**src/rtl/ysyx_22040931_pipe_ctrl.sv**
```systemverilog
// Central pipeline controller: per-stage stall/flush, mispredict redirect
// (held across a busy fetch), and branch/stall performance counters.
module ysyx_22040931_pipe_ctrl #(
   parameter int PC_W  = 64,
   parameter int CNT_W = 32
) (
   input  logic             clock,
   input  logic             reset,
   input  logic             id_valid,
   input  logic             load_stall,
   input  logic             error_pre,
   input  logic             mux_pc,
   input  logic [1:0]       jumptype,
   input  logic [PC_W-1:0]  pc_id,
   input  logic [PC_W-1:0]  branch,
   input  logic             if_busy,
   input  logic             mem_busy,
   output logic             stall_if,
   output logic             stall_id,
   output logic             stall_ex,
   output logic             stall_mem,
   output logic             flush_id,
   output logic             flush_ex,
   output logic             redirect_valid,
   output logic [PC_W-1:0]  redirect_pc,
   output logic [CNT_W-1:0] br_total,
   output logic [CNT_W-1:0] br_correct,
   output logic [CNT_W-1:0] stall_cycles
);

   typedef enum logic {
      RUN        = 1'b0,
      REDIR_PEND = 1'b1
   } state_t;

   state_t            state;
   state_t            state_next;
   logic [PC_W-1:0]   pend_pc;
   logic [PC_W-1:0]   pend_pc_next;
   logic [PC_W-1:0]   target_pc;
   logic              id_advance;
   logic              br_event;
   logic              stall_event;

   // Counters stick at all-ones instead of wrapping.
   function automatic logic [CNT_W-1:0] sat_inc(input logic [CNT_W-1:0] v);
      return (&v) ? v : v + CNT_W'(1);
   endfunction

   // Corrected fetch PC for a mispredicted branch; fall-through wraps modulo 2^PC_W.
   always_comb begin
      target_pc = mux_pc ? branch : pc_id + PC_W'(4);
   end

   // Next-state and combinational stall/flush/redirect decode.
   always_comb begin
      state_next     = state;
      pend_pc_next   = pend_pc;
      stall_if       = 1'b0;
      stall_id       = 1'b0;
      stall_ex       = 1'b0;
      stall_mem      = 1'b0;
      flush_id       = 1'b0;
      flush_ex       = 1'b0;
      redirect_valid = 1'b0;
      redirect_pc    = '0;
      if (!reset) begin
         // Bubble both decode registers while reset is held.
         flush_id     = 1'b1;
         flush_ex     = 1'b1;
         state_next   = RUN;
         pend_pc_next = '0;
      end else begin
         unique case (state)
            RUN: begin
               if (mem_busy) begin
                  // Whole pipe freezes; ID is re-evaluated once memory completes.
                  stall_if  = 1'b1;
                  stall_id  = 1'b1;
                  stall_ex  = 1'b1;
                  stall_mem = 1'b1;
               end else if (load_stall && id_valid) begin
                  // Operands are stale, so any mispredict flag is not trusted yet.
                  stall_if = 1'b1;
                  stall_id = 1'b1;
                  flush_ex = 1'b1;
               end else if (error_pre && id_valid) begin
                  redirect_valid = 1'b1;
                  redirect_pc    = target_pc;
                  flush_id       = 1'b1;
                  if (if_busy) begin
                     pend_pc_next = target_pc;
                     state_next   = REDIR_PEND;
                  end
               end else if (if_busy) begin
                  stall_if = 1'b1;
                  flush_id = 1'b1;
               end
            end
            REDIR_PEND: begin
               // Keep offering the latched target until fetch can accept it.
               redirect_valid = 1'b1;
               redirect_pc    = pend_pc;
               flush_id       = 1'b1;
               if (mem_busy) begin
                  stall_if  = 1'b1;
                  stall_id  = 1'b1;
                  stall_ex  = 1'b1;
                  stall_mem = 1'b1;
               end else if (!if_busy) begin
                  state_next = RUN;
               end
            end
            default: state_next = RUN;
         endcase
      end
   end

   // State and pending-redirect registers.
   always_ff @(posedge clock) begin
      state   <= state_next;
      pend_pc <= pend_pc_next;
   end

   // Qualifying events for the performance counters.
   always_comb begin
      id_advance  = (state == RUN) && !mem_busy && !load_stall;
      br_event    = id_valid && (jumptype != 2'd0) && id_advance;
      stall_event = mem_busy || (load_stall && id_valid);
   end

   // Saturating performance counters.
   always_ff @(posedge clock) begin
      if (!reset) begin
         br_total     <= '0;
         br_correct   <= '0;
         stall_cycles <= '0;
      end else begin
         if (br_event) begin
            br_total <= sat_inc(br_total);
         end
         if (br_event && !error_pre) begin
            br_correct <= sat_inc(br_correct);
         end
         if (stall_event) begin
            stall_cycles <= sat_inc(stall_cycles);
         end
      end
   end

endmodule

```
**config.mk**
```make
export PLATFORM = asap7
export DESIGN_NAME = ysyx_22040931_pipe_ctrl
export DESIGN_NICKNAME = d
export VERILOG_FILES = /design/src/rtl/ysyx_22040931_pipe_ctrl.sv
export SDC_FILE = /design/constraint.sdc
export NUM_CORES = 1
export LEC_CHECK = 0
export ABC_AREA = 1
export ABC_CLOCK_PERIOD_IN_PS = 605
export BUFFER_PORTS_ARGS = -buffer_cell BUFx3_ASAP7_75t_R
export CAP_MARGIN = 30
export CORE_MARGIN = 1
export CORE_UTILIZATION = 55
export CORNER = WC
export DETAILED_ROUTE_END_ITERATION = 8
export PLACE_DENSITY_LB_ADDON = 0.2
export SLEW_MARGIN = 0
export SYNTH_ARGS = -nofsm -noshare
export SYNTH_HDL_FRONTEND = slang
export SYNTH_SLANG_ARGS = --single-unit
export TNS_END_PERCENT = 100
```
**constraint.sdc**
```tcl
# times in ps, capacitances in fF
create_clock -name clock -period 605 [get_ports clock]
set_input_delay 121 -clock clock [delete_from_list [all_inputs] [get_ports clock]]
set_output_delay 121 -clock clock [all_outputs]
set_load 10 [all_outputs]
```
### Yosys cells after proc, flatten, opt, wreduce, memory -nomap -nowiden

Index checks and enable logic that the tools add are counted.

| word-level totals | value |
|---|---|
| logic and storage cells | 70 |
| output and inout port bits | 167 |
| input port bits | 138 |
| register bits after elaboration | 161 |

| operators by class | value |
|---|---|
| add/sub/neg operators | 4 |
| reduce and logical (&&, ||, !) cells | 19 |
| multiplexer cells | 36 |
| bitwise operators | 6 |

Operators with widths:

| cell | number |
|---|---|
| 64-bit 2-to-1 mux | 5 |
| 64-bit one-hot mux with 2 select lines | 1 |
| 32-bit by 1-bit adder with 32-bit output (second input constant) | 3 |
| 32-bit AND reduction | 3 |
| 64-bit by 3-bit adder with 64-bit output (second input constant) | 1 |
| 1-bit 2-to-1 mux | 25 |
| 1-bit one-hot mux with 2 select lines | 5 |
| 1-bit logical AND | 7 |
| 1-bit inverter | 6 |
| 2-bit AND reduction | 3 |
| 5-bit AND reduction | 1 |
| 1-bit zero test | 3 |
| 2-bit nonzero test | 1 |
| 1-bit logical OR | 1 |

### Logic depth before layout (Yosys ltp)

Gate-level depths: netlist of the first run.

| depth | value |
|---|---|
| depth in word-level cells | 7 |
| depth in mapped cells | 10 |
| gate-level depth less buffers | 10 |

### Least setup slack after synthesis of the first run

No wires, ideal clock.

| path | value |
|---|---|
| path type | input port to output port |
| from | in pc_id[2] |
| to | out redirect_pc[19] |
| arrival | 496.2 ps |
| path slack | -12.2 ps |
| cell stages on the path | 9 |
| required time | 484.0 ps |
| buffers on the path | 0 |
| cells stage by stage | NAND2x2 NOR2x2 NAND2x2 NOR2x2 NAND2x1 XNOR2x1 AOI21x1 OR2x2 AOI21x1 |

| on the way | value |
|---|---|
| longest elaborated chain between the ends | 7 |

RTL lines:

| what | line | RTL |
|---|---|---|
| from (decl) | 14 | `input logic [PC_W-1:0] pc_id,` |
| 64-bit by 3-bit adder with 64-bit output | 52 | `target_pc = mux_pc ? branch : pc_id + PC_W'(4);` |
| 64-bit 2-to-1 mux | 52 |  |
| 64-bit 2-to-1 mux | 87 | `end else if (error_pre && id_valid) begin` |
| 64-bit 2-to-1 mux | 82 | `end else if (load_stall && id_valid) begin` |
| 64-bit 2-to-1 mux | 76 | `if (mem_busy) begin` |
| 64-bit one-hot mux with 2 select lines | 74 | `unique case (state)` |
| 64-bit 2-to-1 mux | 67 | `if (!reset) begin` |
| to (decl) | 25 | `output logic [PC_W-1:0] redirect_pc,` |

Every way passes these cells.

### Worst setup path after layout of the first run

| path | value |
|---|---|
| from | in pc_id[3] |
| to | out redirect_pc[34] |

The elaborated chain is that of the path after synthesis.

==> results_dict.tcl, run 1 <==
set metrics [dict create \
    syn_area_sq_um 209 \
    crit_fanout 5 \
    rsz0062_at_grt "yes" \
    grt.total_usage 0.142 \
    ios 305 \
    final_layout_size_suffix_gt1_frac 0.421 \
    hold_path.class "input pin to flop" \
    tightest_slew_ps 211 \
    tns_ps -186 \
    holdWs_ps 28.7 \
    ctsHoldBuffers 0 \
    cts.sinks 161 \
    gp_congestion 0.614 \
    ys_seq_area_frac 0.225 \
    status "finished with violations" \
    design_area_sq_um 267 \
    postLayoutCoreUtil 0.716 \
    syn_nets 2003 \
    hold_viol 0 \
    timing.final.ws_setup_ps -15.9 \
    core-area_sq_um 373 \
    dieArea_sq_um 461 \
    overflow 0 \
    period_needed_ps 621 \
    clk_pin_slew_worst_paths_ps 25 \
    ant_nets 0 \
    clk_latency_ps 132 \
    vias 17400 \
    vias_per_cell 7.10 \
    area_growth_pct 27.8 \
    yosys_warnings 1 \
    endpoint_kind "primary output" \
    grt_pass1_vias 16500 \
    cts_buffers 17 \
    clock-root-buffer "BUFx4" \
    portBuffers 304 \
    synth_area_per_cell_sq_um 0.112 \
    peakVddDrop_v 0.00205 \
    die_y_microns 21.5 \
    path_cells "BUFx12f, NAND2x2, NOR2x2, BUFx6f, NAND2x2, NOR2x2, NAND2x2, AND2x2, OA21x2, OAI21x1, AOI21x1, BUFx6f" \
    slew_headroom 0.340 \
    leakagePower_nw 3810 \
    crit_family "simple AND/OR/NAND/NOR gates" \
    drc 0 \
    cpPeakStageDelay_ps 43 \
    p_per_area_nw_per_um2 2450 \
    ys_seq_elements 161 \
    clockBufferDepth 2 \
    yosysUniqueCellTypes 41 \
    final_common_cell "NOR2x1" \
    fmax_ghz 1.61 \
    violations "negative setup slack" \
    critical_path_buf_inv_count 3 \
    crit_top_cell "NAND2x2" \
    synth_ff_type "DFFHQNx1" \
    synthArstFlopShare 0 \
    firstDrtPassIters 4 \
    fin_nets 2436 \
    mostFrequentLayoutCells "NOR2x1 (303), BUFx3 (262), AOI21x1 (200)" \
    post-place-ws_ps -32.6 \
    cp.arrival_ps 500 \
    n_fill_cell 1903 \
    post-dp-hpwl_microns 4410 \
    start_util 0.560 \
    critPathSlowestCell "BUFx6f" \
    avgRoutedWirePerCell_microns 2.26 \
    ctsHtreeMaxLevel 4 \
    grt_pass1_wl_microns 8360 \
    antenna_cells 0 \
    dieWidth_microns 21.5 \
    row_count 71 \
    setup_viol 29 \
    required_ps 484 \
    fin_worst_skew_ps 10.5 \
    drt-total-wl_microns 5540 \
    min_period_over_period 1.03 \
    place_area_sq_um 246 \
    startpoint_type "input pin" \
    grt_max_degree 63 \
    drt_iter0_drc 257 \
    netlist_instances 1865 \
    drv_slew 0 \
    cts_tree "done" \
    drv_cap 0 \
    crit_type "input pin to primary output" \
]
==> metrics by stage <==
| step | std cells | power [W] |
|---|---|---|
| after global routing | 2453 | 0.000669 |
| after global placement | 2385 | 0.000401 |
| after detailed placement | 2385 | 0.000402 |
| after CTS | 2433 | 0.000647 |
| final | 2453 | 0.000653 |
| after floorplan | 1865 | 0.000359 |
==> sequential cells by signal (all words and copies together), names as in the netlist <==
signal	flops
stall_cycles	32
br_correct	32
state	1
br_total	32
pend_pc	64
==> path summary, 6_finish.rpt <==
check / from / end / slack, ps / cells past startpoint
setup / recovery: pc_id[3] / redirect_pc[34] / -16 / 12
hold / removal: if_busy / state / 29 / 2
setup reg to reg: state / br_correct[26] / 51 / 10
hold reg to reg: pend_pc[3] / pend_pc[3] / 82 / 1
==> report_power, final <==
group / leakage (nW) / switching (W) / total [W] / internal, W
logic: 3280 / 0.0000835 / 0.000149 / 0.0000622
registers: 411 / 0.00000344 / 0.000258 / 0.000254
clock network: 116 / 0.000103 / 0.000246 / 0.000143
==> kinds of logic (layout without fill, tap and decap cells) <==
family | Yosys count | in the layout | synth area share
and+or+nand+nor | 908 | 908 | 0.411
AOI/OAI and AO/OA | 485 | 485 | 0.260
buffers and inverters | 278 | 724 | 0.0781
DFF | 161 | 161 | 0.225
xor gates and xnor gates | 33 | 33 | 0.0256
==> cell usage after synthesis, types with 13 or more instances <==
master	n	area (sq um)
NOR2x2	14	2.04
XOR2x2	25	4.01
AOI21x1	200	23.3
OR2x2	52	4.55
OA211x2	15	1.75
OA21x2	32	3.27
AND3x1	43	3.76
AND4x1	13	1.33
NAND3x1	41	6.58
BUFx3	13	1.14
INVx2	17	0.991
AO21x1	128	11.2
INVx1	166	7.26
DFFHQNx1	161	46.9
AO31x2	15	3.50
NAND2x1	238	20.8
NOR2x1	332	29.0
OAI21x1	87	10.1
BUFx2	63	4.59
AND2x2	132	11.5
==> layout make-up <==
| type | count | area (sq um) | area share |
|---|---|---|---|
| clock buffer | 25 | 5.07 | 0.0190 |
| sequential | 161 | 47.0 | 0.176 |
| multi-input combinational | 1426 | 151 | 0.568 |
| tap | 142 | 4.14 | 0.0155 |
| clock inverter | 7 | 0.904 | 0.00339 |
| inverter | 186 | 8.66 | 0.0325 |
| timing repair buffer | 506 | 49.5 | 0.186 |
==> timing repair <==
| item | CTS | global route |
|---|---|---|
| gates cloned | 0 | 0 |
| setup buffers | 16 | 22 |
| endpoints found under the setup margin | 63 | 64 |
| pin swaps | 98 | 125 |
| gates resized for setup | 169 | 129 |
==> per-layer routing <==
metal / up-vias / share of wire / GRT usage / wire length (microns)
M1: 6854 / - / - / -
M2: 9235 / 0.34 / 0.310 / 1870
M3: 1131 / 0.50 / 0.295 / 2790
M4: 204 / 0.12 / 0.0470 / 664
M5: 0 / 0.040 / 0.0364 / 223
M6: 0 / 0 / 0 / 0
M7: - / 0 / 0 / 0
==> worst reg2reg max path, stage by stage (launching register included) <==
cell	delay (ps)
DFFHQNx3	123
BUFx2	45
INVx2	22
NOR2x1	27
NAND3x1	40
NOR2x1	33
OAI21x1	44
BUFx3	85
NOR2x1	54
AOI21x1	26
AND2x2	36
No activity file was read; power rests on OpenSTA's default activity.
==> run 2: changes to the inputs <==
- SETUP_SLACK_MARGIN: unset -> 40.0
==> run 2 against run 1 <==
Against the previous run:
- the run still ends with negative setup slack unresolved
- critical path depth decreased by 1
- sequential share of layout area is 1.1 points lower
- combinational power up 12%
- first-iteration DRC count fell by 5.8%
- clock power grew 17%
- clock skew shrank 2.6 ps
- setup slack got worse by 7.0 ps
- wire length grew 13%
- final cell count up 2.4%
- non-clock buffer count up 61
- sequential cell count did not move
- register-to-register slack better by 7 ps
- largest cell class unchanged
- highest routed layer is now M7
==> results_dict.tcl, run 2 (synthesis gave the netlist of run 1 again) <==
set metrics [dict create \
    endpoint_kind "primary output" \
    drv_slew 0 \
    cts.sinks 161 \
    peakVddDrop_v 0.00148 \
    switching_power_w 0.000199 \
    startpoint_type "input pin" \
    core-area_sq_um 373 \
    seq_power_share 0.362 \
    mostFrequentLayoutCells "NOR2x1 (270), BUFx3 (247), AOI21x1 (200)" \
    grt_pass1_wl_microns 8960 \
    overflow 0 \
    vias_per_cell 7.39 \
    worst-path-stages 11 \
    rr_worst_depth 11 \
    die_y_microns 21.5 \
    seq_area_sq_um 47.0 \
    min_period_over_period 1.04 \
    clock-root-buffer "BUFx4" \
    grt_pass1_vias 17000 \
    clk_pin_slew_worst_paths_ps 25 \
    crit_family "simple AND/OR/NAND/NOR gates" \
    critPathSlowestCell "XOR2x2" \
    required_ps 484 \
    critical_path_buf_inv_count 3 \
    postLayoutCoreUtil 0.762 \
    largest_register_ff_count 64 \
    placedCellCount 2406 \
    n_fill_cell 1752 \
    ant_nets 0 \
    drv_cap 0 \
    period_needed_ps 628 \
    status "finished with violations" \
    ctsHoldBuffers 0 \
    rsz0062_at_grt "yes" \
    start_util 0.560 \
    cp.arrival_ps 507 \
    dieWidth_microns 21.5 \
    setup_viol 32 \
    p_int_w 0.000511 \
    row_count 71 \
    tns_ps -278 \
    violations "negative setup slack" \
    final_layout_size_suffix_gt1_frac 0.466 \
    hold_viol 0 \
    cpPeakStageDelay_ps 57 \
    crit_fanout 5 \
    grt.total_usage 0.154 \
    dieArea_sq_um 461 \
    gp_congestion 0.638 \
    fin_worst_skew_ps 7.92 \
    leakagePower_nw 4280 \
    grt_max_degree 50 \
    p_per_area_nw_per_um2 2510 \
    hold_depth 2 \
    portBuffers 304 \
    regMostFlops "pend_pc" \
    power_frac_comb 0.234 \
    path_cells "BUFx12f, NAND2x2, NOR2x2, BUFx6f, NAND2x2, NOR2x2, XOR2x2, AO21x1, NAND2x1, AOI21x1, BUFx6f" \
    post-dp-hpwl_microns 4470 \
    final_cells 2513 \
    cts_tree "done" \
    firstDrtPassIters 4 \
    tightest_slew_ps 226 \
    cts_buffers 17 \
    final_common_cell "NOR2x1" \
    clockBufferDepth 2 \
    avgRoutedWirePerCell_microns 2.50 \
    slew_headroom 0.295 \
    fin_nets 2497 \
    hold_path.class "input pin to flop" \
    antenna_cells 0 \
    clk_latency_ps 131 \
    vias 18600 \
    sw_frac_of_total 0.279 \
    fmax_ghz 1.59 \
    p_clk_frac 0.405 \
    drt-total-wl_microns 6280 \
    timing.final.ws_setup_ps -22.9 \
    crit_type "input pin to primary output" \
    drt_iter0_drc 242 \
    multi_input_comb_area_sq_um 156 \
    ctsHtreeMaxLevel 4 \
    ios 305 \
    drc 0 \
    area_growth_pct 36.1 \
]
## run 2: cell types whose count changed in the layout (fill, tap and decap cells not counted), moves of 15 or more
cell | before | now
BUFx6f | 87 | 128
NOR2x1 | 303 | 270
NOR2x2 | 43 | 76
NAND2x1 | 173 | 143
NAND2x2 | 77 | 107
BUFx12f | 9 | 29
BUFx3 | 262 | 247
## run 2: timing repair
action	4_1_cts	5_1_grt
endpoints found under the setup margin	67	74
gates cloned	4	2
pin swaps	231	157
gates resized for setup	396	90
setup buffers	37	33
## run 2: final timing paths
kind	from	endpoint	slack [ps]
worst min-delay path	if_busy	state	32
worst max register to register	state	br_correct[20]	58
worst max-delay path	pc_id[3]	redirect_pc[18]	-23
worst min register to register	stall_cycles[8]	stall_cycles[8]	79
## run 2: routing by layer
metal | global-route usage | vias to the layer above | routed length [microns]
M1 | - | 6974 | -
M2 | 0.326 | 9933 | 1950
M3 | 0.325 | 1360 | 3200
M4 | 0.0467 | 306 | 774
M5 | 0.0499 | 4 | 343
M6 | 0 | 2 | 0
M7 | 0 | - | 6
## run 2: layout make-up
class	instances	share of cell area
Clock buffer	27	0.0229
Clock inverter	4	0.00216
Inverter	186	0.0312
Multi-Input combinational cell	1426	0.550
Sequential cell	161	0.165
Tap cell	142	0.0146
Timing Repair Buffer	567	0.214
## run 2: power groups by stage
stage,clock [W],combinational [W],sequential (W)
4_1_cts,0.000290,0.000157,0.000258
2_1_floorplan,0,0.0000939,0.000266
3_3_place_gp,0,0.000137,0.000267
6_report,0.000289,0.000167,0.000258
5_1_grt,0.000297,0.000172,0.000258
3_5_place_dp,0,0.000138,0.000267
## run 2: per-stage QoR
stage          hold WS, ps  total power, W  cell area, sq um  setup slack (ps)
6_report              32.1        0.000714               284             -22.9
5_1_grt               21.5        0.000727               284             -28.2
4_1_cts               24.4        0.000705               276             -7.11
3_5_place_dp          79.0        0.000405               249             -36.3
3_3_place_gp          77.6        0.000404               249             -32.9
2_1_floorplan         75.6        0.000360               210             -9.30
